--- config.mk ---
export PLATFORM = asap7
export DESIGN_NAME = mr_base_scheduler
export DESIGN_NICKNAME = d
export VERILOG_FILES = /design/src/rtl/mr_base_scheduler.sv
export SDC_FILE = /design/constraint.sdc
export NUM_CORES = 1
export LEC_CHECK = 0
export ABC_AREA = 1
export BUFFER_PORTS_ARGS = -buffer_cell BUFx4_ASAP7_75t_R
export CORE_ASPECT_RATIO = 0.5
export CORE_MARGIN = 1.5
export CORE_UTILIZATION = 40
export CORNER = BC
export CTS_BUF_LIST = BUFx16f_ASAP7_75t_R
export CTS_CLUSTER_DIAMETER = 15
export DETAILED_ROUTE_END_ITERATION = 8
export GPL_TIMING_DRIVEN = 0
export PLACE_DENSITY_LB_ADDON = 0.25
export SLEW_MARGIN = 20
export SYNTH_ARGS = -nofsm -noshare
export SYNTH_HDL_FRONTEND = slang
export SYNTH_SLANG_ARGS = --single-unit
--- constraint.sdc ---
# times in ps, capacitances in fF
create_clock -name clk -period 230 [get_ports clk]
set_input_delay 23 -clock clk [delete_from_list [all_inputs] [get_ports clk]]
set_output_delay 23 -clock clk [all_outputs]
set_load 0.5 [all_outputs]
--- src/rtl/mr_base_scheduler.sv ---
// -----------------------------------------------------------------------------
// mr_base_scheduler
//
// Purpose:
//   Drives one shared Miller-Rabin witness engine over three fixed bases
//   (BASE0, BASE1, BASE2), one base at a time, and reports a single
//   probable-prime verdict per candidate. Candidates that are below 2, equal
//   to one of the bases, or even are resolved directly without the engine.
//
// Ports:
//   clk          in   1      clock, rising edge
//   rst          in   1      asynchronous reset, active low
//   req_valid    in   1      candidate offered
//   req_ready    out  1      high only while idle
//   req_n        in   WIDTH  candidate value
//   rsp_valid    out  1      verdict available
//   rsp_ready    in   1      consumer accepts verdict
//   rsp_prime    out  1      1 = probable prime
//   rsp_timeout  out  1      1 = engine aborted on timeout (rsp_prime = 0)
//   busy         out  1      high whenever not idle
//   base_idx     out  2      index of the base currently in use (0..2)
//   mr_rst       out  1      engine reset, active low; high only while running
//   mr_n         out  WIDTH  engine candidate
//   mr_a         out  WIDTH  engine base
//   mr_y         in   1      engine: current base proves n composite
//   mr_ret       in   1      engine: current base passes
//
// All outputs are registers. The handshake/status flags are loaded from the
// next-state value so they line up exactly with the state they describe.
// -----------------------------------------------------------------------------
module mr_base_scheduler #(
    parameter int unsigned WIDTH       = 64,
    parameter int unsigned BASE0       = 2,
    parameter int unsigned BASE1       = 7,
    parameter int unsigned BASE2       = 61,
    parameter int unsigned TIMEOUT_CYC = 8192
) (
    input  logic             clk,
    input  logic             rst,
    input  logic             req_valid,
    output logic             req_ready,
    input  logic [WIDTH-1:0] req_n,
    output logic             rsp_valid,
    input  logic             rsp_ready,
    output logic             rsp_prime,
    output logic             rsp_timeout,
    output logic             busy,
    output logic [1:0]       base_idx,
    output logic             mr_rst,
    output logic [WIDTH-1:0] mr_n,
    output logic [WIDTH-1:0] mr_a,
    input  logic             mr_y,
    input  logic             mr_ret
);

    typedef enum logic [2:0] {
        S_IDLE  = 3'd0,
        S_CHECK = 3'd1,
        S_LOAD  = 3'd2,
        S_RUN   = 3'd3,
        S_RESP  = 3'd4
    } state_t;

    localparam logic [WIDTH-1:0] B0           = WIDTH'(BASE0);
    localparam logic [WIDTH-1:0] B1           = WIDTH'(BASE1);
    localparam logic [WIDTH-1:0] B2           = WIDTH'(BASE2);
    localparam logic [WIDTH-1:0] TWO          = WIDTH'(2);
    localparam logic [15:0]      TIMEOUT_LAST = 16'(TIMEOUT_CYC - 32'd1);

    // Base value selected by a base index; index 3 never occurs.
    function automatic logic [WIDTH-1:0] base_of(input logic [1:0] idx);
        logic [WIDTH-1:0] b;
        case (idx)
            2'd0:    b = B0;
            2'd1:    b = B1;
            2'd2:    b = B2;
            default: b = {WIDTH{1'b0}};
        endcase
        return b;
    endfunction

    state_t           state_r, state_n;
    logic [1:0]       base_idx_r, base_idx_n;
    logic [15:0]      cnt_r, cnt_n;
    logic             rsp_prime_r, prime_n;
    logic             rsp_timeout_r, timeout_n;
    logic [WIDTH-1:0] mr_n_r, mr_n_n;
    logic [WIDTH-1:0] mr_a_r, mr_a_n;
    logic             req_ready_r, rsp_valid_r, busy_r, mr_rst_r;
    logic [WIDTH-1:0] cur_base_s;
    logic             last_base_s;

    // Next-state, verdict, base sequencing and timeout counter logic.
    always_comb begin
        state_n     = state_r;
        base_idx_n  = base_idx_r;
        cnt_n       = cnt_r;
        prime_n     = rsp_prime_r;
        timeout_n   = rsp_timeout_r;
        mr_n_n      = mr_n_r;
        mr_a_n      = mr_a_r;
        cur_base_s  = base_of(base_idx_r);
        last_base_s = (base_idx_r == 2'd2);
        case (state_r)
            S_IDLE: begin
                if (req_valid) begin
                    mr_n_n  = req_n;
                    state_n = S_CHECK;
                end else begin
                    state_n = S_IDLE;
                end
            end
            S_CHECK: begin
                // Ordered: first matching rule decides.
                if (mr_n_r < TWO) begin
                    prime_n   = 1'b0;
                    timeout_n = 1'b0;
                    state_n   = S_RESP;
                end else if ((mr_n_r == B0) || (mr_n_r == B1) || (mr_n_r == B2)) begin
                    prime_n   = 1'b1;
                    timeout_n = 1'b0;
                    state_n   = S_RESP;
                end else if (mr_n_r[0] == 1'b0) begin
                    prime_n   = 1'b0;
                    timeout_n = 1'b0;
                    state_n   = S_RESP;
                end else begin
                    base_idx_n = 2'd0;
                    mr_a_n     = B0;
                    cnt_n      = 16'd0;
                    state_n    = S_LOAD;
                end
            end
            S_LOAD: begin
                // A base not below n is meaningless for the engine; skip it.
                if (cur_base_s >= mr_n_r) begin
                    if (last_base_s) begin
                        prime_n   = 1'b1;
                        timeout_n = 1'b0;
                        state_n   = S_RESP;
                    end else begin
                        base_idx_n = base_idx_r + 2'd1;
                        mr_a_n     = base_of(base_idx_r + 2'd1);
                        state_n    = S_LOAD;
                    end
                end else begin
                    cnt_n   = 16'd0;
                    state_n = S_RUN;
                end
            end
            S_RUN: begin
                // Composite evidence wins over a simultaneous pass.
                if (mr_y) begin
                    prime_n   = 1'b0;
                    timeout_n = 1'b0;
                    state_n   = S_RESP;
                end else if (mr_ret) begin
                    if (last_base_s) begin
                        prime_n   = 1'b1;
                        timeout_n = 1'b0;
                        state_n   = S_RESP;
                    end else begin
                        base_idx_n = base_idx_r + 2'd1;
                        mr_a_n     = base_of(base_idx_r + 2'd1);
                        cnt_n      = 16'd0;
                        state_n    = S_LOAD;
                    end
                end else if (cnt_r == TIMEOUT_LAST) begin
                    prime_n   = 1'b0;
                    timeout_n = 1'b1;
                    state_n   = S_RESP;
                end else begin
                    cnt_n   = cnt_r + 16'd1;
                    state_n = S_RUN;
                end
            end
            S_RESP: begin
                if (rsp_ready) begin
                    state_n = S_IDLE;
                end else begin
                    state_n = S_RESP;
                end
            end
            default: begin
                state_n = S_IDLE;
            end
        endcase
    end

    // State, datapath and registered output flags.
    always_ff @(posedge clk or negedge rst) begin
        if (!rst) begin
            state_r       <= S_IDLE;
            base_idx_r    <= 2'd0;
            cnt_r         <= 16'd0;
            rsp_prime_r   <= 1'b0;
            rsp_timeout_r <= 1'b0;
            mr_n_r        <= {WIDTH{1'b0}};
            mr_a_r        <= {WIDTH{1'b0}};
            req_ready_r   <= 1'b1;
            rsp_valid_r   <= 1'b0;
            busy_r        <= 1'b0;
            mr_rst_r      <= 1'b0;
        end else begin
            state_r       <= state_n;
            base_idx_r    <= base_idx_n;
            cnt_r         <= cnt_n;
            rsp_prime_r   <= prime_n;
            rsp_timeout_r <= timeout_n;
            mr_n_r        <= mr_n_n;
            mr_a_r        <= mr_a_n;
            req_ready_r   <= (state_n == S_IDLE);
            rsp_valid_r   <= (state_n == S_RESP);
            busy_r        <= (state_n != S_IDLE);
            mr_rst_r      <= (state_n == S_RUN);
        end
    end

    assign req_ready   = req_ready_r;
    assign rsp_valid   = rsp_valid_r;
    assign rsp_prime   = rsp_prime_r;
    assign rsp_timeout = rsp_timeout_r;
    assign busy        = busy_r;
    assign base_idx    = base_idx_r;
    assign mr_rst      = mr_rst_r;
    assign mr_n        = mr_n_r;
    assign mr_a        = mr_a_r;

endmodule
==> flow_metrics.tcl <==
set metrics [dict create \
    multi_input_area_sq_um 46.7 \
    final_common_cell "BUFx4" \
    numCtsBuffers 9 \
    synth_cells 761 \
    hold_violations 0 \
    synth-seq-area-share_pct 37.6 \
    viasPerCell 5.75 \
    grt_pass1_wl_um 3560 \
    grt_max_degree 94 \
    antenna_left 0 \
    busiest_layer "M3" \
    finalNonFillerCells 1277 \
    initial_core_util_pct 41.3 \
    ys_ff_latch 93 \
    crit_required_ps 253 \
    rsz0062_at_grt "yes" \
    n_antenna_cell 0 \
    numClockSinks 93 \
    pin_count 206 \
    tightest_slew_ps 208 \
    drc 0 \
    num_vias 7338 \
    violations "setup timing" \
    min_path_type "input pin to flop" \
    clk_pin_slew_worst_paths_ps 11 \
    maxSlewViolCount 0 \
    drive_gt1_share_pct 36.6 \
    cts_max_level 3 \
    clk_latency_ps 41 \
    cts-root-buf "BUFx16f" \
    arrival_ps 253 \
    grt_util_all_layers_pct 8.07 \
    max_freq_mhz 4330 \
    p_leak_nw 73.0 \
    power_density_nw_per_um2 33600 \
    dpl.hpwl_um 1730 \
    ys.warnings.count 1 \
    fin_skew_ps 5.38 \
    gr-usage-m2_pct 15.8 \
    coreArea_sq_um 227 \
    gp_congestion 0.540 \
    critPathLaunchType "flop" \
    nNetsFinal 1264 \
    finalWirelength_um 2240 \
    cts_tree "done" \
    overflow 0 \
    finalWorstSetupSlack_ps -0.730 \
    critPathMaxFanout 3 \
    status "finished, violations left" \
    period_needed_ps 231 \
    maxSlewHeadroom_pct 35.1 \
    drv_cap 0 \
    worst_setup_path_end_kind "flop" \
    utilization_pct 58.3 \
    die_width_um 24.7 \
    seqCellArea_sq_um 35.3 \
    area_growth_pct 41.2 \
    vdd_ir_drop_max_uv 10900 \
    post-place-cells 1135 \
    num_rows 39 \
    drt_iter0_markers 129 \
    setup-violations-final 2 \
    fin_crit_sh_pct 100 \
    use_m3_pct 16.7 \
    first_pass_iters 4 \
    synth.distinct_cells 34 \
    place_area_sq_um 118 \
    avgSynthCellArea_sq_um 0.123 \
    criticalPathCategory "flop to flop" \
    dieArea_sq_um 341 \
    portBuffers 147 \
    syn-cell-area_sq_um 93.9 \
    layout_common_cells "BUFx4, NOR2x1, BUFx2, INVx1, NAND2x1" \
    pre_cts_ws_ps -16.1 \
    wire_per_inst_um 1.75 \
    fillers 1272 \
    grt_pass1_vias 7112 \
    cts.path.max_buffers 2 \
    design_area_sq_um 133 \
    grt_util_m4_pct 3.32 \
    die_height_um 13.8 \
]
==> per-stage QoR <==
step / hold WS, ps / power [mW] / TNS [ps]
floorplan: -2.79 / 2.75 / 0
global placement: 38.2 / 3.40 / -186
detailed placement: 38.2 / 3.42 / -211
CTS: 1.13 / 4.32 / -19.0
global route: 0.102 / 4.63 / -169
finish: 2.47 / 4.45 / -1.04
==> area by class of cell <==
cell class	instances	share of cell area [%]
clock buffer	9	2.18
buffer	86	5.34
inverter	117	4.06
sequential	93	26.6
multi-input combinational	463	35.2
tap	78	1.72
timing repair buffer	273	19.3
tie	151	4.98
clock inverter	7	0.550
==> synth_stat cells (all sizes together) <==
cell type,number,area share (%)
OR3,4,0.37
OR4,2,0.22
TIELO,1,0.047
AO22,1,0.14
AO21,71,6.6
AND2,12,1.2
BUF,86,7.3
AOI21,12,1.5
AOI221,1,0.22
NOR3,6,1.0
NOR2,153,15
AND4,1,0.11
AO32,1,0.12
NAND2,117,12
XOR2,2,0.34
OA21,9,0.98
AOI22,1,0.16
TIEHI,1,0.047
DFFASRHQN,93,38
INV,117,5.7
XNOR2,4,0.71
OAI21,31,3.9
NAND3,24,4.1
AND3,11,1.0
==> state kept, by name, indices dropped and copies added, names as in the netlist <==
register and count:
mr_a 3, rsp_timeout 1, state_r 2, cnt_r 16, rsp_valid 1, base_idx 2
req_ready 1, mr_rst 1, busy 1, mr_n 64, rsp_prime 1
==> logic make-up (layout without fill, tap and decap cells) <==
kind of cell | count (synthesis) | count (layout) | share of synthesized area [%]
flip-flops | 93 | 93 | 37.6
XOR/XNOR | 6 | 6 | 1.06
buffers and inverters | 203 | 492 | 13.0
other | 2 | 151 | 0.0932
AO/OA/AOI/OAI | 127 | 127 | 13.6
AND/OR/NAND/NOR | 330 | 330 | 34.7
==> where the power goes <==
group	internal (mW)	total, mW	switching, mW	leakage [nW]
Clock	0.370	0.633	0.263	3.29
Sequential	0.897	1.16	0.264	10.3
Combinational	1.40	2.66	1.26	59.4
==> critical path: stages, from the launching register on <==
cell         delay [ps]
DFFASRHQNx1          49
NAND2x1              18
NOR2x1               16
NAND2x1              14
NOR2x1               17
NAND2x1              12
NOR2x1               14
NOR2x1               18
NAND2x1               9
NOR2x1               13
BUFx6f               15
OAI21x1               7
NAND2x1               9
==> worst paths after layout <==
check                               start     endpoint  slack, ps  cells past startpoint
max in group asynchronous             rst    req_ready        126                      1
worst min register to register    mr_a[2]      mr_a[2]         38                      1
worst max register to register   mr_n[22]  rsp_timeout       -0.7                     12
worst max-delay path             mr_n[22]  rsp_timeout       -0.7                     12
min in group asynchronous             rst     mr_n[35]         11                      1
worst min-delay path            req_n[12]     mr_n[12]          2                      2
==> repair_timing <==
action / 4_1_cts / 5_1_grt
gates resized for setup: 10 / 5
hold endpoints to repair: 44 / 0
setup endpoints to repair: 26 / 26
gates cloned: 1 / 0
pin swaps: 18 / 14
hold buffers: 44 / 0
setup buffers: 52 / 29
==> routing by layer <==
metal | vias up | wire, um
M1 | 2976 | -
M2 | 3797 | 758
M3 | 404 | 1120
M4 | 161 | 200
M5 | 0 | 161
M6 | 0 | 0
M7 | - | 0
(Power assumes the default switching activity.)
